--- src/rtl/clock_pkg.sv ---
// ---------------------------------------------------------------------------
// clock_pkg
// Shared types and helpers for the clock time-setting controller.
//   state_t      : controller state (RUN or editing one of the three fields)
//   *_MAX        : last legal BCD value of each field before wrapping to 00
//   FIELD_*      : bit positions of each field inside blink_mask {hour,min,sec}
//   bcd_inc()    : increments one two-digit BCD field with wrap at a limit
// ---------------------------------------------------------------------------
package clock_pkg;

  typedef enum logic [1:0] {
    RUN      = 2'd0,
    SET_HOUR = 2'd1,
    SET_MIN  = 2'd2,
    SET_SEC  = 2'd3
  } state_t;

  localparam logic [7:0] HOUR_MAX = 8'h23;
  localparam logic [7:0] MIN_MAX  = 8'h59;
  localparam logic [7:0] SEC_MAX  = 8'h59;

  localparam int FIELD_HOUR = 2;
  localparam int FIELD_MIN  = 1;
  localparam int FIELD_SEC  = 0;

  // Two-digit BCD increment. Anything at or above the limit wraps to 00, so
  // a corrupt value captured from the core still lands back in range.
  function automatic logic [7:0] bcd_inc(input logic [7:0] val,
                                         input logic [7:0] max);
    logic [7:0] res;
    if (val >= max) begin
      res = 8'h00;
    end else if (val[3:0] >= 4'd9) begin
      res = {val[7:4] + 4'd1, 4'd0};
    end else begin
      res = {val[7:4], val[3:0] + 4'd1};
    end
    return res;
  endfunction

endpackage

--- src/rtl/key_debounce.sv ---
// ---------------------------------------------------------------------------
// key_debounce
// Synchronises one raw push-button, debounces it and emits a one-cycle pulse
// on each accepted press (debounced rising edge). Releases produce no pulse.
//   clk   : system clock
//   rst   : asynchronous active-high reset (debounced level idles low)
//   key   : raw button, active-high, asynchronous to clk
//   press : one-cycle pulse when the debounced level goes 0 -> 1
// ---------------------------------------------------------------------------
module key_debounce #(
  parameter int DB_CYC = 10
) (
  input  logic clk,
  input  logic rst,
  input  logic key,
  output logic press
);

  localparam int CW = (DB_CYC > 1) ? $clog2(DB_CYC) : 1;
  localparam logic [CW-1:0] CNT_LAST = CW'(DB_CYC - 1);

  logic [1:0]    sync_reg;
  logic          level_reg;
  logic [CW-1:0] cnt_reg;
  logic          press_reg;

  always_ff @(posedge clk or posedge rst) begin
    if (rst) begin
      sync_reg  <= 2'b00;
      level_reg <= 1'b0;
      cnt_reg   <= '0;
      press_reg <= 1'b0;
    end else begin
      sync_reg  <= {sync_reg[0], key};
      press_reg <= 1'b0;
      // Count consecutive cycles where the synced input disagrees with the
      // accepted level; any agreement (a bounce) clears the count.
      if (sync_reg[1] != level_reg) begin
        if (cnt_reg == CNT_LAST) begin
          level_reg <= sync_reg[1];
          cnt_reg   <= '0;
          press_reg <= sync_reg[1];
        end else begin
          cnt_reg <= cnt_reg + 1'b1;
        end
      end else begin
        cnt_reg <= '0;
      end
    end
  end

  assign press = press_reg;

endmodule

--- src/rtl/clock_time_set.sv ---
// ---------------------------------------------------------------------------
// clock_time_set
// Time-setting front end for the clock core. The mode key walks through
// RUN -> SET_HOUR -> SET_MIN -> SET_SEC -> RUN; the inc key bumps the field
// under edit. Leaving SET_SEC fires a one-cycle load with the edited time.
//   clk        : system clock (shared with the clock core)
//   rst        : asynchronous active-high reset
//   key_mode   : raw mode button
//   key_inc    : raw increment button
//   cur_time   : live BCD time {HH,MM,SS} from the core, captured on entry
//   set_time   : edited BCD time, registered copy of the edit register
//   load       : one-cycle pulse, core copies set_time
//   editing    : high in any SET state, pauses the core
//   blink_mask : {hour,min,sec}, 1 blanks that field for this blink phase
// ---------------------------------------------------------------------------
module clock_time_set
  import clock_pkg::*;
#(
  parameter int CLK_FREQ    = 25_000_000,
  parameter int DEBOUNCE_MS = 20,
  parameter int BLINK_HZ    = 2
) (
  input  logic        clk,
  input  logic        rst,
  input  logic        key_mode,
  input  logic        key_inc,
  input  logic [23:0] cur_time,
  output logic [23:0] set_time,
  output logic        load,
  output logic        editing,
  output logic [2:0]  blink_mask
);

  localparam int DB_CYC = CLK_FREQ / 1000 * DEBOUNCE_MS;
  localparam int HP     = CLK_FREQ / (2 * BLINK_HZ);
  localparam int BW     = (HP > 1) ? $clog2(HP) : 1;
  localparam logic [BW-1:0] HP_LAST = BW'(HP - 1);

  // Bit 0 = mode, bit 1 = inc.
  logic [1:0] key_raw;
  logic [1:0] key_press;
  logic       mode_evt;
  logic       inc_evt;

  assign key_raw = {key_inc, key_mode};

  generate
    for (genvar gi = 0; gi < 2; gi++) begin : g_key
      key_debounce #(
        .DB_CYC(DB_CYC)
      ) u_debounce (
        .clk  (clk),
        .rst  (rst),
        .key  (key_raw[gi]),
        .press(key_press[gi])
      );
    end
  endgenerate

  assign mode_evt = key_press[0];
  assign inc_evt  = key_press[1];

  state_t        state_reg, state_next;
  logic [23:0]   edit_reg, edit_next;
  logic [23:0]   set_time_reg;
  logic          load_reg, load_next;
  logic          editing_reg;
  logic [2:0]    mask_reg, mask_next;
  logic [BW-1:0] blink_cnt_reg, blink_cnt_next;
  logic          phase_reg, phase_next;
  logic          inc_hit;
  logic          blink_restart;

  // Mode is checked first in every state, so a simultaneous inc is dropped.
  always_comb begin
    state_next = state_reg;
    edit_next  = edit_reg;
    load_next  = 1'b0;
    inc_hit    = 1'b0;
    case (state_reg)
      RUN: begin
        if (mode_evt) begin
          edit_next  = cur_time;
          state_next = SET_HOUR;
        end
      end
      SET_HOUR: begin
        if (mode_evt) begin
          state_next = SET_MIN;
        end else if (inc_evt) begin
          edit_next[23:16] = bcd_inc(edit_reg[23:16], HOUR_MAX);
          inc_hit          = 1'b1;
        end
      end
      SET_MIN: begin
        if (mode_evt) begin
          state_next = SET_SEC;
        end else if (inc_evt) begin
          edit_next[15:8] = bcd_inc(edit_reg[15:8], MIN_MAX);
          inc_hit         = 1'b1;
        end
      end
      SET_SEC: begin
        if (mode_evt) begin
          state_next = RUN;
          load_next  = 1'b1;
        end else if (inc_evt) begin
          edit_next[7:0] = bcd_inc(edit_reg[7:0], SEC_MAX);
          inc_hit        = 1'b1;
        end
      end
      default: state_next = RUN;
    endcase
  end

  // Blink restarts from the visible phase on any state change or edit so the
  // user sees the newly selected field or value immediately.
  assign blink_restart = (state_next != state_reg) || inc_hit;

  always_comb begin
    blink_cnt_next = '0;
    phase_next     = 1'b0;
    if ((state_next != RUN) && !blink_restart) begin
      if (blink_cnt_reg == HP_LAST) begin
        phase_next = ~phase_reg;
      end else begin
        blink_cnt_next = blink_cnt_reg + 1'b1;
        phase_next     = phase_reg;
      end
    end
  end

  always_comb begin
    mask_next = 3'b000;
    case (state_next)
      SET_HOUR: mask_next[FIELD_HOUR] = phase_next;
      SET_MIN:  mask_next[FIELD_MIN]  = phase_next;
      SET_SEC:  mask_next[FIELD_SEC]  = phase_next;
      default:  mask_next = 3'b000;
    endcase
  end

  always_ff @(posedge clk or posedge rst) begin
    if (rst) begin
      state_reg     <= RUN;
      edit_reg      <= 24'h000000;
      set_time_reg  <= 24'h000000;
      load_reg      <= 1'b0;
      editing_reg   <= 1'b0;
      mask_reg      <= 3'b000;
      blink_cnt_reg <= '0;
      phase_reg     <= 1'b0;
    end else begin
      state_reg     <= state_next;
      edit_reg      <= edit_next;
      set_time_reg  <= edit_next;
      load_reg      <= load_next;
      editing_reg   <= (state_next != RUN);
      mask_reg      <= mask_next;
      blink_cnt_reg <= blink_cnt_next;
      phase_reg     <= phase_next;
    end
  end

  assign set_time   = set_time_reg;
  assign load       = load_reg;
  assign editing    = editing_reg;
  assign blink_mask = mask_reg;

endmodule

--- config.mk ---
export PLATFORM = ihp-sg13g2
export DESIGN_NAME = clock_time_set
export DESIGN_NICKNAME = d
export VERILOG_FILES = /design/src/rtl/clock_pkg.sv /design/src/rtl/key_debounce.sv /design/src/rtl/clock_time_set.sv
export SDC_FILE = /design/constraint.sdc
export NUM_CORES = 1
export LEC_CHECK = 0
export BUFFER_PORTS_ARGS = -buffer_cell sg13g2_buf_2
export CAP_MARGIN = 10
export CELL_PAD_IN_SITES_DETAIL_PLACEMENT = 2
export CELL_PAD_IN_SITES_GLOBAL_PLACEMENT = 2
export CORE_UTILIZATION = 40
export DETAILED_ROUTE_END_ITERATION = 16
export GPL_TIMING_DRIVEN = 0
export PLACE_DENSITY = 0.84
export SLEW_MARGIN = 20
export SYNTH_ARGS = -nofsm -noshare
export SYNTH_HDL_FRONTEND = slang
export SYNTH_SLANG_ARGS = --single-unit
--- constraint.sdc ---
create_clock -name clk -period 2.6 [get_ports clk]
set_clock_uncertainty 0.05 [all_clocks]
set_input_delay 0.13 -clock clk [delete_from_list [all_inputs] [get_ports clk]]
set_output_delay 0.13 -clock clk [all_outputs]
set_load 0.01 [all_outputs]
--- ihp-sg13g2_excerpts/config.mk ---
# Excerpt of ihp-sg13g2/config.mk
# A value set with ?= is a default, which the design's own settings replace.
export DONT_USE_CELLS += \
sg13g2_lgcp_1 \
sg13g2_sighold \
sg13g2_slgcp_1 \
sg13g2_dfrbp_2
export IO_PLACER_V ?= Metal2
export IO_PLACER_H ?= Metal3
export CORE_MARGIN ?= 17.5
export PLACE_DENSITY ?= 0.65
export MIN_ROUTING_LAYER    ?= Metal2
export MAX_ROUTING_LAYER    ?= Metal5
--- ihp-sg13g2_excerpts/tech.lef ---
# Excerpt of ihp-sg13g2/lef/sg13g2_tech.lef
LAYER Metal2
  TYPE ROUTING ;
  DIRECTION VERTICAL ;
  PITCH 0.48 ;
  WIDTH 0.20 ;
END Metal2
LAYER Metal3
  TYPE ROUTING ;
  DIRECTION HORIZONTAL ;
  PITCH 0.42 ;
  WIDTH 0.20 ;
END Metal3
LAYER Metal4
  TYPE ROUTING ;
  DIRECTION VERTICAL ;
  PITCH 0.48 ;
  WIDTH 0.20 ;
END Metal4
LAYER Metal5
  TYPE ROUTING ;
  DIRECTION HORIZONTAL ;
  PITCH 0.42 ;
  WIDTH 0.20 ;
END Metal5
# Excerpt of ihp-sg13g2/lef/sg13g2_stdcell.lef
SITE CoreSite
  CLASS CORE ;
  SIZE 0.48 BY 3.78 ;
END CoreSite
--- ihp-sg13g2_excerpts/setRC.tcl ---
# Excerpt of ihp-sg13g2/setRC.tcl
# kohm/um and pF/um, for estimates until the routed wires are extracted.
set_layer_rc -layer Metal2 -resistance 2.53519E-03 -capacitance 1.69121E-04
set_layer_rc -layer Metal3 -resistance 1.54329E-03 -capacitance 1.82832E-04
set_layer_rc -layer Metal4 -resistance 6.31424E-04 -capacitance 1.66454E-04
set_layer_rc -layer Metal5 -resistance 6.84051E-04 -capacitance 8.57431E-05
set_wire_rc -signal -resistance 2.07259E-03 -capacitance 1.73072E-04
set_wire_rc -clock -resistance 2.48603E-03 -capacitance 1.44812E-04
--- ihp-sg13g2_excerpts/cells.lib ---
/* An excerpt, not the whole library; the values are those that the flow read. It holds, for a
   selection of cell families, the type with the most instances after synthesis (run 1). Some cells
   of the worst setup path after layout (run 1) are included. Some of that path's arcs have their
   delay table, with only the index points near the path's slews and loads. The other tables are
   samples, cut to their first index points. Other cells, attributes and tables are omitted. */
/* ihp-sg13g2/lib/sg13g2_stdcell_typ_1p20V_25C.lib */
library (sg13g2_stdcell_typ_1p20V_25C) {
  delay_model : table_lookup;
  capacitive_load_unit (1,pf);
  leakage_power_unit : "1pW";
  time_unit : "1ns";
  voltage_unit : "1V";
  input_threshold_pct_fall : 50;
  input_threshold_pct_rise : 50;
  nom_temperature : 25;
  nom_voltage : 1.2;
  output_threshold_pct_fall : 50;
  output_threshold_pct_rise : 50;
  slew_lower_threshold_pct_fall : 20;
  slew_lower_threshold_pct_rise : 20;
  slew_upper_threshold_pct_fall : 80;
  slew_upper_threshold_pct_rise : 80;
  operating_conditions (sg13g2_stdcell_typ_1p20V_25C) {
    process : 1;
    temperature : 25;
    voltage : 1.2;
  }
  lu_table_template (TIMING_DELAY_7x7ds1) {
    variable_1 : input_net_transition;
    variable_2 : total_output_net_capacitance;
  }
  power_lut_template (passive_POWER_7x1ds1) {
    variable_1 : input_transition_time;
  }
  cell (sg13g2_buf_2) {
    area : 9.072;
    pin (X) {
      direction : "output";
      function : "A";
      timing () {
        related_pin : "A";
        timing_sense : positive_unate;
        timing_type : combinational;
        cell_rise (TIMING_DELAY_7x7ds1) {
          index_1 ("0.0186, 0.0966, 0.174");
          index_2 ("0.001, 0.0468");
          values ( \
            "0.0560683, 0.126202", \
            "0.0935084, 0.164723", \
            "0.117733, 0.190429" \
          );
        }
      }
    }
    pin (A) {
      direction : "input";
      capacitance : 0.00261926;
      rise_capacitance : 0.002663;
      fall_capacitance : 0.00257552;
    }
  }
  cell (sg13g2_dfrbpq_1) {
    area : 48.9888;
    cell_leakage_power : 510.516;
    pin (Q) {
      direction : "output";
      function : "IQ";
      timing () {
        related_pin : "CLK";
        timing_sense : non_unate;
        timing_type : rising_edge;
        cell_rise (TIMING_DELAY_7x7ds1) {
          index_1 ("0.0186, 0.0966");
          index_2 ("0.001, 0.0234, 0.039");
          values ( \
            "0.156312, 0.221556, 0.264872", \
            "0.193883, 0.259702, 0.303134" \
          );
        }
      }
    }
    pin (CLK) {
      direction : "input";
      capacitance : 0.00276968;
      rise_capacitance : 0.00296935;
      fall_capacitance : 0.00253673;
      internal_power () {
        rise_power (passive_POWER_7x1ds1) {
          index_1 ("0.0186, 0.0966, 0.174");
          values ( \
            "0.0110468, 0.0106605, 0.0106869" \
          );
        }
      }
    }
    pin (D) {
      direction : "input";
      capacitance : 0.00141962;
      rise_capacitance : 0.00140953;
      fall_capacitance : 0.00142972;
    }
    pin (RESET_B) {
      direction : "input";
      capacitance : 0.00508666;
      rise_capacitance : 0.00509659;
      fall_capacitance : 0.00507838;
    }
    ff (IQ,IQN) {
      clear : "RESET_B'";
      clocked_on : "CLK";
      next_state : "D";
    }
  }
  cell (sg13g2_nand2_1) {
    area : 7.2576;
    cell_leakage_power : 81.2456;
    pin (Y) {
      direction : "output";
      function : "!(A*B)";
      timing () {
        related_pin : "B";
        timing_sense : negative_unate;
        timing_type : combinational;
        cell_fall (TIMING_DELAY_7x7ds1) {
          index_1 ("0.0966, 0.174");
          index_2 ("0.001, 0.0234");
          values ( \
            "0.0596944, 0.16506", \
            "0.0739712, 0.196359" \
          );
        }
      }
    }
    pin (A) {
      direction : "input";
      capacitance : 0.00288593;
      rise_capacitance : 0.00292764;
      fall_capacitance : 0.00284422;
    }
    pin (B) {
      direction : "input";
      capacitance : 0.00297812;
      rise_capacitance : 0.00309603;
      fall_capacitance : 0.0028602;
    }
  }
  cell (sg13g2_nor2_1) {
    area : 7.2576;
    cell_leakage_power : 82.9235;
    pin (Y) {
      direction : "output";
      function : "!(A+B)";
    }
    pin (A) {
      direction : "input";
      capacitance : 0.00304068;
      rise_capacitance : 0.00301218;
      fall_capacitance : 0.00306918;
    }
    pin (B) {
      direction : "input";
      capacitance : 0.00291906;
      rise_capacitance : 0.00299277;
      fall_capacitance : 0.00284534;
    }
  }
  cell (sg13g2_or2_1) {
    area : 9.072;
    pin (X) {
      direction : "output";
      function : "(A+B)";
      timing () {
        related_pin : "B";
        timing_sense : positive_unate;
        timing_type : combinational;
        cell_rise (TIMING_DELAY_7x7ds1) {
          index_1 ("0.174, 0.3294, 0.6408");
          index_2 ("0.001, 0.0234");
          values ( \
            "0.107793, 0.174958", \
            "0.137422, 0.208057", \
            "0.17784, 0.256269" \
          );
        }
      }
    }
    pin (A) {
      direction : "input";
      capacitance : 0.00246875;
      rise_capacitance : 0.0024593;
      fall_capacitance : 0.00247819;
    }
    pin (B) {
      direction : "input";
      capacitance : 0.00229712;
      rise_capacitance : 0.00234896;
      fall_capacitance : 0.00224527;
    }
  }
}
-- The excerpt's cells in the synthesized netlist (run 1)
- cells by type (library cell ; number ; area of all instances (µm²)):
    dfrbpq_1 ; 101 ; 4947.9
    nor2_1 ; 71 ; 515.3
    nand2_1 ; 42 ; 304.8
    buf_2 ; 7 ; 63.5
    or2_1 ; 7 ; 63.5
    types not in the excerpt (26) ; 317 ; 3367.2
    all cells ; 545 ; 9262.2

-- Slew, load and delay along the final worst setup path (run 1)
Extracted parasitics: loads include the wires, and delays are computed at the effective capacitance, not at the whole load.
- path kind: reg-to-reg
- clock arrival at the launching flip-flop: 0.2958 ns
- arc by arc (library cell ; pins ; edge in and out ; input wire delay (ns) ; slew at the input (ns) ; fanout ; output load (pF) ; arc delay (ns)):
    dfrbpq_1 ; CLK -> Q ; rise -> rise ; 0.0000 ; 0.0296 ; 4 ; 0.0203 ; 0.2177
    and4_1 ; C -> X ; rise -> rise ; 0.0002 ; 0.0896 ; 1 ; 0.0032 ; 0.1694
    buf_1 ; A -> X ; rise -> rise ; 0.0000 ; 0.0396 ; 5 ; 0.0222 ; 0.1209
    nand2_1 ; B -> Y ; rise -> fall ; 0.0001 ; 0.0977 ; 1 ; 0.0082 ; 0.0938
    nor4_1 ; C -> Y ; fall -> rise ; 0.0001 ; 0.0698 ; 2 ; 0.0119 ; 0.2434
    or2_1 ; B -> X ; rise -> rise ; 0.0001 ; 0.2586 ; 1 ; 0.0032 ; 0.1306
    buf_1 ; A -> X ; rise -> rise ; 0.0000 ; 0.0325 ; 3 ; 0.0108 ; 0.0843
    buf_2 ; A -> X ; rise -> rise ; 0.0001 ; 0.0525 ; 3 ; 0.0154 ; 0.0945
    buf_1 ; A -> X ; rise -> rise ; 0.0001 ; 0.0427 ; 8 ; 0.0452 ; 0.1860
    nor2_1 ; A -> Y ; rise -> fall ; 0.0017 ; 0.1892 ; 1 ; 0.0040 ; 0.0813
- data arrival time: 1.7202 ns
- required time: 2.7238 ns
- slack: 1.0036 ns

==> results of run 1 <==
==> where the power goes <==
| part | switching [mW] | internal (mW) |
|---|---|---|
| sequential | 0.00579 | 2.06 |
| clock | 0.476 | 0.934 |
| combinational | 0.0422 | 0.0388 |
| total | 0.524 | 3.03 |
==> synth_stat cells, drive strengths merged <==
master	n	area, µm²
a21oi	17	159.7
or2	7	63.50
inv	21	114.3
and3	5	63.50
nor3	20	188.7
o21ai	32	290.3
xor2	30	435.5
nand3	30	272.2
nand2b	17	154.2
dfrbpq	101	4948
mux2	2	36.29
and2	11	99.79
nor2b	11	99.79
buf	31	261.3
nand2	42	304.8
xnor2	31	450.0
nand3b	7	88.91
nor2	71	515.3
a22oi	9	97.64
a221oi	2	29.03
nand4	16	174.2
a21o	7	88.91
and4	7	101.6
or3	4	50.80
nor4	14	174.2
==> stage by stage <==
| stage | setup TNS, ns | worst slack [ns] | hold WS (ns) | total power, mW |
|---|---|---|---|---|
| 5_1_grt | 0 | 0.8333 | 0.005361 | 3.656 |
| 3_5_place_dp | 0 | 1.028 | 0.1400 | 2.151 |
| 2_1_floorplan | 0 | 0.4737 | 0.1122 | 2.124 |
| 6_report | 0 | 1.004 | 0.02642 | 3.559 |
| 4_1_cts | 0 | 0.9724 | 0.0003520 | 3.582 |
| 3_3_place_gp | -27.28 | -0.2996 | 0.1391 | 2.153 |
==> metal layers <==
| metal | up-vias | GRT usage |
|---|---|---|
| Metal2 | 2005 | 0.1956 |
| Metal4 | 0 | 0.0002567 |
| Metal3 | 34 | 0.1067 |
| Metal1 | 2173 | - |
| Metal5 | - | 0 |
==> timing repair <==
item	in CTS	in global routing
hold buffers	14	4
hold endpoints to repair	14	4
setup buffers	0	0
setup endpoints to repair	0	0
==> final cells by class <==
cell class	count	area (µm²)
buffer	31	261.3
clock buffer	17	749.3
clock inverter	11	59.88
fill	1408	11290
inverter	21	114.3
multi-input combinational	392	3939
sequential	101	4948
timing repair buffer	101	997.9
==> worst register-to-register path: stages, from the launching register on <==
cell	delay (ns)
dfrbpq_1	0.22
and4_1	0.17
buf_1	0.12
nand2_1	0.09
nor4_1	0.24
or2_1	0.13
buf_1	0.08
buf_2	0.09
buf_1	0.19
nor2_1	0.08
==> kinds of logic (layout without fill, tap and decap cells) <==
kind of cell	Yosys count	in the layout	synth area share
flops	101	101	0.5342
buf+inv	52	181	0.04055
compound gates	67	67	0.07186
mux	2	2	0.003918
simple gates	262	262	0.2539
xor+xnor	61	61	0.09560
==> how the worst min path moves through the flow <==
stage	start	end	slack, ns	cells after the start
2_1_floorplan	key_mode	g_key[0].u_debounce.sync_reg[0]	0.11	0
3_3_place_gp	g_key[1].u_debounce.sync_reg[0]	g_key[1].u_debounce.sync_reg[1]	0.14	0
3_5_place_dp	g_key[1].u_debounce.sync_reg[0]	g_key[1].u_debounce.sync_reg[1]	0.14	0
4_1_cts	cur_time[6]	set_time[6]	0.0004	3
5_1_grt	cur_time[2]	set_time[2]	0.005	3
6_report	cur_time[0]	set_time[0]	0.03	3
==> impl_results.md, run 1 <==
* Pins Over Slew Limit at 0
* CP cell instances: and4_1, buf_1, nand2_1, nor4_1, or2_1, buf_1, buf_2, buf_1, nor2_1
* Post-Syn Nets at 573
* Routed via count at 4212
* Hold WC Path Type: input pin to flop
* Clock root buffer master: buf_8
* Starting Density at 0.4142
* Top Layer Used: Metal4
* Drt drc at 0
* Final Cycle Share at 0.6140
* Status: finished, violations left
* Most frequent cells in the layout: dfrbpq_1 (101), nor2_1 (71), buf_2 (63)
* Reg clk slew, reported paths at 0.03 ns
* Number of library cell types mapped by synthesis at 31
* CP endpoint kind: flop
* Router iterations before antenna repair at 4
* Ys Warns at 1
* DR WL Metal4 at 164 µm
* Final setup fails at 0
* Core area at 22360 µm²
* Kind of critical path: flop to flop
* First-pass GRT wire length at 29780 µm
* CTS tree: done
* Worst rel slew slack at 0.8494
* Design area at 11070 µm²
* Row count at 39
* Cell count along the critical path at 9
* Critical Path RT at 2.72 ns
* Flip-flop and latch count after synthesis at 101
* Max-fanout violation count at 1
* # diodes at 0
* Failing checks: fanout limit
* Type of origin of the critical path: flop
* Most used cell, CP: buf_1
* Utilization after layout at 0.4951
* IO buf count at 56
* Drt wl/cell at 28.02 µm
* Post-DRT Antenna Nets at 0
* Worst-Skew Late Latency at 0.30 ns
* CP Data Arrival Time at 1.72 ns
* Register area share after synthesis at 0.5342
* Crit-path max FO at 8
* Die Footprint at 35030 µm²
* Synth Instances at 545
* Gr usage total at 0.07328
* PostCTS Resize Cnt at 0
* R2R setup slack at 1.00 ns
* Cell Area, Synth at 9263 µm²
* Tightest Pin Transition at 0.3776 ns
* N_taps at 0
* P_leak at 756.6 nW
* Total wire length at 18890 µm
* Fin cells at 674
* Max Freq at 626.4 MHz
* Clk buf depth at 2
* CP max-delay cell: nor4_1
* DP Cell Count at 628
* RSZ-0062 raised after global routing: no
* Vert. Die Dim at 187.2 µm
* Placed cell area at 9967 µm²
* NumNets Final at 693
* Max reg flops at 38
* CTS buffer count at 17
* Kind of cell adding the most delay to the critical path: simple AND/OR/NAND/NOR gates
* Most common cell after layout, fill and taps aside: dfrbpq_1
* DR iter-0 viols at 192
* Io pins at 57
* Remaining Overflow, GRT at 0
* Vias/cell at 6.249
* Reg2reg end: blink_cnt_reg[9]
* HPWL Detailed at 13600 µm
* Largest net degree at the start of global routing at 17
* Critical Path Sink: blink_cnt_reg[9]
* Routed length on Metal3 at 7761 µm
* Initial antenna violation count at 0
* Share of layout cells above drive strength 1 at 0.1276
* DRT Metal2 WL at 10960 µm
* Syn-to-layout area delta at 19.51%
* Fin crit period at 1.596 ns
* Maxcap violations at 0
* Die X at 187.2 µm
* Max IR drop VDD at 3708 µV
* Worst setup path startpoint: blink_cnt_reg[10]
* Worst Path Buf+Inv at 4
* Final Hold Viols at 0
* Sinks on Clock Net at 101
* Vias in the first global route at 4550
* PD cells at 321.5 nW/µm²
* Routability Congestion at 0.4473
* Avg Cell Area, Syn at 17.00 µm²
* Reg2reg start: blink_cnt_reg[10]
* Worst-case reg-to-reg path depth at 9
* CP peak stage delay at 0.24 ns
* CTS H-tree lvls at 4
Power figures use the tool's default switching activity.
==> inputs of run 2 (changes only) <==
CORE_UTILIZATION = 36   (was 40)
PLACE_DENSITY = 0.8   (was 0.84)
clock period = 1.3 ns   (was 2.6 ns; I/O delays follow)
==> run 2 against run 1 <==
Net effect: the run ends with fanout limit, setup timing unresolved; wire length grew 11%; clock-buffer cell count is the same; non-clock buffer count up 53; highest routed layer unchanged.
==> impl_results.md, run 2 (same netlist as run 1, synthesis figures left out) <==
* GR peak layer: Metal2
* Final Cycle Share at 1.058 (+0.4442)
* Gr usage total at 0.07002 (-0.003259)
* # diodes at 0 (unchanged)
* Metal2 GRT Util at 0.1904 (-0.005181)
* GRT Metal4 Usage at 0.0003477 (+0.00009099)
* Pins Over Slew Limit at 0 (unchanged)
* Clk buf depth at 2 (unchanged)
* Routability Congestion at 0.5211 (+16%)
* Most frequent cells in the layout: buf_1 (76), dfrbpq_1 (76), buf_2 (69), nor2_1 (69), nand2_1 (38)
* Worst Path Buf+Inv at 2 (-2)
* First-pass GRT wire length at 31640 µm (+6.3%)
* Vias in the first global route at 4744 (+4.3%)
* Max IR drop VDD at 6979 µV (+88%)
* Drt wl/cell at 28.93 µm (+3.2%)
* Crit-path max FO at 3 (-5)
* CTS H-tree lvls at 4 (unchanged)
* Kind of cell adding the most delay to the critical path: simple AND/OR/NAND/NOR gates
* Kind of critical path: flop to flop
* N_taps at 0 (unchanged)
* Fin crit period at 1.376 ns (-0.2208 ns)
* Syn-to-layout area delta at 28.07%
* Worst setup path startpoint: g_key[1].u_debounce.cnt_reg[2]
* Worst rel slew slack at 0.8749 (+0.02549)
* Global Route Metal3 Usage at 0.09988 (-0.006840)
* Utilization after layout at 0.4675 (-0.02758)
* Hold WC Path Type: input pin to flop
* Maxcap violations at 0 (unchanged)
* Status: finished, violations left
* CTS tree: done
* R2R setup slack at -0.08 ns (-1.08 ns)
* Max Freq at 726.9 MHz (+16%)
* CP peak stage delay at 0.27 ns (+0.03 ns)
* Fin worst setup slack at -0.07561 ns (-1.079 ns)
* Tightest Pin Transition at 0.3137 ns (-0.06392 ns)
* Clock root buffer master: buf_8
* IO buf count at 56 (unchanged)
* Total wire length at 21030 µm (+11%)
* Reg2reg end: g_key[1].u_debounce.cnt_reg[18]
* Row count at 42 (+7.7%)
* Vias/cell at 6.083 (-2.7%)
* Initial antenna violation count at 0 (unchanged)
* Starting Density at 0.3650 (-0.04922)
* Drt drc at 0 (unchanged)
* Final setup TNS at -0.1829 ns (-0.1829 ns)
* Critical Path Sink: g_key[1].u_debounce.cnt_reg[18]
* HP Start: cur_time[19]
* HPWL Detailed at 13810 µm (+1.6%)
* Max reg flops at 38 (unchanged)
* Reg2reg start: g_key[1].u_debounce.cnt_reg[2]
* CP max-delay cell: nor4_2
* Die X at 195.4 µm (+4.4%)
* Die Footprint at 38180 µm² (+9.0%)
* CP endpoint kind: flop
* Cell count along the critical path at 7 (-2)
* PD cells at 603.1 nW/µm² (+88%)
* Reg clk slew, reported paths at 0.03 ns (about the same)
* CP cell instances: nand4_1, nor4_2, buf_1, nand3_1, buf_4, or3_1, a21oi_2
* CP Data Arrival Time at 1.51 ns (-0.21 ns)
* Worst-case reg-to-reg path depth at 7 (-2)
* DR iter-0 viols at 214 (+11%)
* Vert. Die Dim at 195.4 µm (+4.4%)
* Worst-Skew Late Latency at 0.30 ns (about the same)
* Type of origin of the critical path: flop
* Routed via count at 4422 (+5.0%)
* Failing checks: fanout limit, setup timing
* Hold slack final at 0.06436 ns (+0.03795 ns)
* P_leak at 912.6 nW (+21%)
* CTS buffer count at 17 (unchanged)
* RSZ-0062 raised after global routing: yes
* Router iterations before antenna repair at 4 (unchanged)
* Largest net degree at the start of global routing at 17 (unchanged)
* Share of layout cells above drive strength 1 at 0.2105 (+0.08286)
* Core area at 25380 µm² (+13%)
* Remaining Overflow, GRT at 0 (unchanged)
* Critical Path RT at 1.43 ns (-1.29 ns)
* Sinks on Clock Net at 101 (unchanged)
* Post-DRT Antenna Nets at 0 (unchanged)
* NumNets Final at 746 (+7.6%)
* Final Hold Viols at 0 (unchanged)
* Io pins at 57 (unchanged)
* Max-fanout violation count at 1 (unchanged)
* Final setup fails at 5 (+5)
-- run 2: cell types whose count changed in the layout (fill, tap and decap cells not counted), sizes merged --
cell,before,now
buf,131,177
dlygate4sd3,18,25
-- run 2: how the worst min path moves through the flow --
stage,end,slack [ns],depth (start not counted)
after CTS,set_time[19],0.04,5
after floorplan,g_key[0].u_debounce.sync_reg[0],0.05,0
after global placement,g_key[1].u_debounce.sync_reg[0],0.11,1
final,set_time[19],0.06,5
after global routing,set_time[19],0.07,5
after detailed placement,g_key[1].u_debounce.sync_reg[0],0.11,1
-- run 2: through the flow --
step	worst slack [ns]	cell area, µm²	total power [mW]	std cells
6_report	-0.07561	11860	7.154	727
5_1_grt	-0.1181	11860	7.338	727
4_1_cts	0.001603	11390	7.197	689
3_5_place_dp	-0.2905	9961	4.303	627
3_3_place_gp	-0.3698	9772	4.290	601
2_1_floorplan	0.05345	9264	4.237	545
-- run 2: power by group --
group          total [mW]  internal (mW)  switching (mW)
clock network        2.83           1.87           0.964
logic               0.180         0.0886          0.0908
registers            4.14           4.13          0.0107
-- run 2: repair_timing --
action	in CTS	in global routing
setup endpoints to repair	62	59
setup buffers	16	45
endpoints found under the hold margin	25	0
pin swaps	11	34
resized for setup	31	45
hold buffers	25	0
-- run 2: cell type report --
type                            instances  area (µm²)
Fill cell                            1578       13510
Sequential cell                       101        4993
Multi-Input combinational cell        392        4055
Timing Repair Buffer                  167        1684
Clock buffer                           17       749.3
Buffer                                 18       205.0
Inverter                               21       116.1
Clock inverter                         11       59.88
-- run 2: metal layers --
| layer | routed length, µm | up-vias | part of all wire |
|---|---|---|---|
| Metal4 | 294 | 0 | 0.014 |
| Metal2 | 12490 | 2085 | 0.59 |
| Metal3 | 8241 | 49 | 0.39 |
| Metal5 | 0 | - | 0 |
| Metal1 | - | 2288 | - |
-- run 2: tightest hold or removal path, delay by kind of cell --
| kind | cells | cell delay, ns |
|---|---|---|
| buf+inv | 1 | 0.06 |
| simple gates | 2 | 0.13 |
| compound gates | 2 | 0.10 |
==> inputs of run 3 (changes only) <==
PLACE_DENSITY = 0.79   (was 0.8)
SYNTH_HIERARCHICAL = 1   (was default)
clock period = 1.15 ns   (was 1.3 ns; I/O delays follow)
==> run 3 against run 2 <==
Net effect: the flow still finishes with violations (fanout limit, setup timing); register-to-register slack got worse by 0.12 ns; flip-flop and latch count did not move; wire length rose by 30%; via count rose by 17%; largest cell class unchanged; highest routed layer unchanged.
==> impl_results.md, run 3 <==
* Status: finished, violations left
* Failing checks: fanout limit, setup timing
* Type of origin of the critical path: flop
* Router iterations before antenna repair at 4 (unchanged)
* Top post-synthesis cells by area: dfrbpq_1 (54%), xnor2_1 (6.0%), nor2_1 (4.9%)
* Gr usage total at 0.08262 (+0.01260)
* N_taps at 0 (unchanged)
* Vert. Die Dim at 195.3 µm (about the same)
* Area occupied by multi-input gates at 4336 µm² (+6.9%)
* Die X at 195.3 µm (about the same)
* Drt wl/cell at 33.56 µm (+16%)
* Reg2reg end: blink_mask[2]
* CTS H-tree lvls at 4 (unchanged)
* Remaining Overflow, GRT at 0 (unchanged)
* Routed via count at 5162 (+17%)
* Post-DRT Antenna Nets at 0 (unchanged)
* Flip-flop and latch count after synthesis at 101 (unchanged)
* Top cells by count, synth: dfrbpq_1 (101), nor2_1 (63), nand2_1 (38), xnor2_1 (38), o21ai_1 (32)
* Synth area leader: dfrbpq_1
* GRT Metal4 Usage at 0.005447 (+0.005099)
* Hold slack final at 0.04864 ns (-0.01573 ns)
* RSZ-0062 raised after global routing: yes
* Worst-Skew Late Latency at 0.31 ns (about the same)
* PD cells at 624.9 nW/µm² (+3.6%)
* Synth Instances at 529 (-2.9%)
* Reg2reg start: blink_cnt_reg[6]
* Fillers at 1539 (-2.5%)
* HPWL Detailed at 14250 µm (+3.1%)
* Placed cell area at 10000 µm² (+0.42%)
* Fin crit period at 1.341 ns (-0.03427 ns)
* CTS buffer count at 17 (unchanged)
* Maxcap violations at 0 (unchanged)
* Cell Area, Synth at 9248 µm² (-0.16%)
* Drt drc at 0 (unchanged)
* Number of library cell types mapped by synthesis at 36 (+16%)
* Dominant synthesized flop cell: dfrbpq_1
* Clock root buffer master: buf_8
* First-pass GRT wire length at 36920 µm (+17%)
* P_leak at 849.6 nW (-6.9%)
* Critical Path RT at 1.27 ns (-0.16 ns)
* Clk buf depth at 2 (unchanged)
* Most frequent cell after synthesis: dfrbpq_1
* R2R setup slack at -0.19 ns (-0.12 ns)
* Row count at 42 (unchanged)
* Vias in the first global route at 5183 (+9.3%)
* Pins Over Slew Limit at 0 (unchanged)
* DR iter-0 viols at 341 (+59%)
* Ys Warns at 5 (+4)
* Sequential cell area at 5037 µm² (+0.87%)
* Crit-path max FO at 4 (+1)
* Starting Density at 0.3644 (-0.0005720)
* CTS tree: done
* Kind of critical path: flop to flop
* Worst-case reg-to-reg path depth at 8 (+1)
* CP Data Arrival Time at 1.46 ns (-0.05 ns)
* Metal2 GRT Util at 0.2332 (+0.04276)
* Total wire length at 27360 µm (+30%)
* Hold WC Path Type: input pin to asynchronous set/reset pin
* Tightest Pin Transition at 0.2890 ns (-0.02470 ns)
* Core area at 25380 µm² (unchanged)
* Initial antenna violation count at 0 (unchanged)
* Register area share after synthesis at 0.5350 (+0.0008385)
* Most common cell after layout, fill and taps aside: buf_1
* Sinks on Clock Net at 101 (unchanged)
* Largest net degree at the start of global routing at 17 (unchanged)
* Die Footprint at 38130 µm² (-0.13%)
* # diodes at 0 (unchanged)
* Syn-to-layout area delta at 41.53%
* Vias/cell at 6.334 (+4.1%)
* Avg Cell Area, Syn at 17.48 µm² (+2.9%)
* GR peak layer: Metal2
* Final Cycle Share at 1.166 (+0.1082)
* Share of layout cells above drive strength 1 at 0.3080 (+0.09752)
* Post-Syn Nets at 557 (-2.8%)
* Reg clk slew, reported paths at 0.03 ns (about the same)
* Max reg flops at 38 (unchanged)
* Max Freq at 745.5 MHz (+2.6%)
* Most frequent cells in the layout: buf_1 (138), buf_2 (88), nor2_1 (53)
* Global Route Metal3 Usage at 0.1073 (+0.007459)
* CP endpoint kind: flop
* DP Worst Slack at -0.4490 ns (-0.1585 ns)
* Post-synth top area share at 0.5350 (+0.0008385)
* Worst rel slew slack at 0.8848 (+0.009850)
* NumNets Final at 834 (+12%)
* Final Hold Viols at 0 (unchanged)
* Final setup fails at 53 (+48)
* Max IR drop VDD at 10950 µV (+57%)
* Routability Congestion at 0.5148 (-1.2%)
* Design area at 13090 µm² (+10%)
* Io pins at 57 (unchanged)
* Max-fanout violation count at 1 (unchanged)
* Fin worst setup slack at -0.1913 ns (-0.1157 ns)
* IO buf count at 56 (unchanged)
-- run 3: changes by cell type in the layout (fill, tap and decap cells not counted), sizes merged, moves of 6 or more --
cell / delta
buf: +89
inv: +6
nand3: -12
nor2: -6
nor3: +9
nor4: +10
xnor2: +7
xor2: -9
-- run 3: worst max-delay path by stage --
stage / slack (ns) / cells past startpoint / from / end
final: -0.19 / 8 / blink_cnt_reg[6] / blink_mask[2]
after detailed placement: -0.45 / 8 / state_reg[0] / set_time[19]
after global routing: -0.27 / 8 / blink_cnt_reg[5] / blink_mask[2]
after floorplan: -0.01 / 6 / blink_cnt_reg[3] / blink_cnt_reg[19]
after CTS: -0.1 / 9 / state_reg[0] / set_time[19]
after global placement: -0.20 / 6 / blink_cnt_reg[10] / blink_cnt_reg[9]
-- run 3: layout make-up --
class	count	area share
plain buffers	14	0.01400
clock buffers	17	0.05725
clock inverters	11	0.004574
inverters	27	0.01192
multi-input cells	384	0.3313
flip-flops and latches	101	0.3848
repair buffers	261	0.1961
-- run 3: worst max-delay path, stage by stage (launching register included) --
cell and delay (ns):
dfrbpq_2 0.20, buf_1 0.09, nor4_2 0.15, nand3b_1 0.13, nor4_2 0.18, buf_2 0.13, xnor2_1 0.06, buf_2 0.11
nor3_2 0.10
-- run 3: kinds of logic (layout without fill, tap and decap cells) --
group	Yosys count	count (layout)	synth area share
compound gates	70	70	0.07589
xor+xnor	59	59	0.09261
buf+inv	44	330	0.03218
flops	101	101	0.5350
mux	6	6	0.01177
simple gates	249	249	0.2525
-- run 3: layer usage --
| metal | wire (µm) | share of wire |
|---|---|---|
| Metal2 | 17290 | 0.63 |
| Metal3 | 9408 | 0.34 |
| Metal4 | 654 | 0.024 |
| Metal5 | 0 | 0 |
-- run 3: repair_timing --
action	4_1_cts	5_1_grt
pin swaps	48	56
setup endpoints to repair	81	82
hold buffers	26	0
hold endpoints to repair	26	0
gates resized for setup	99	80
setup buffers	84	68
-- run 3: where the power goes --
part	total [mW]	switching, mW	internal (mW)
Combinational	0.225	0.118	0.107
Clock	3.26	1.15	2.11
Sequential	4.69	0.0128	4.68
Total	8.18	1.28	6.90
-- run 3: through the flow --
step                  util  setup TNS, ns  total power [mW]  instances
floorplan                -       -0.03500             4.789        529
global placement    0.3850         -6.604             4.847        585
detailed placement  0.3942         -15.48             4.873        617
CTS                 0.4842        -0.7527             8.151        752
global route        0.5158         -8.363             8.370        815
finish              0.5158         -4.065             8.179        815
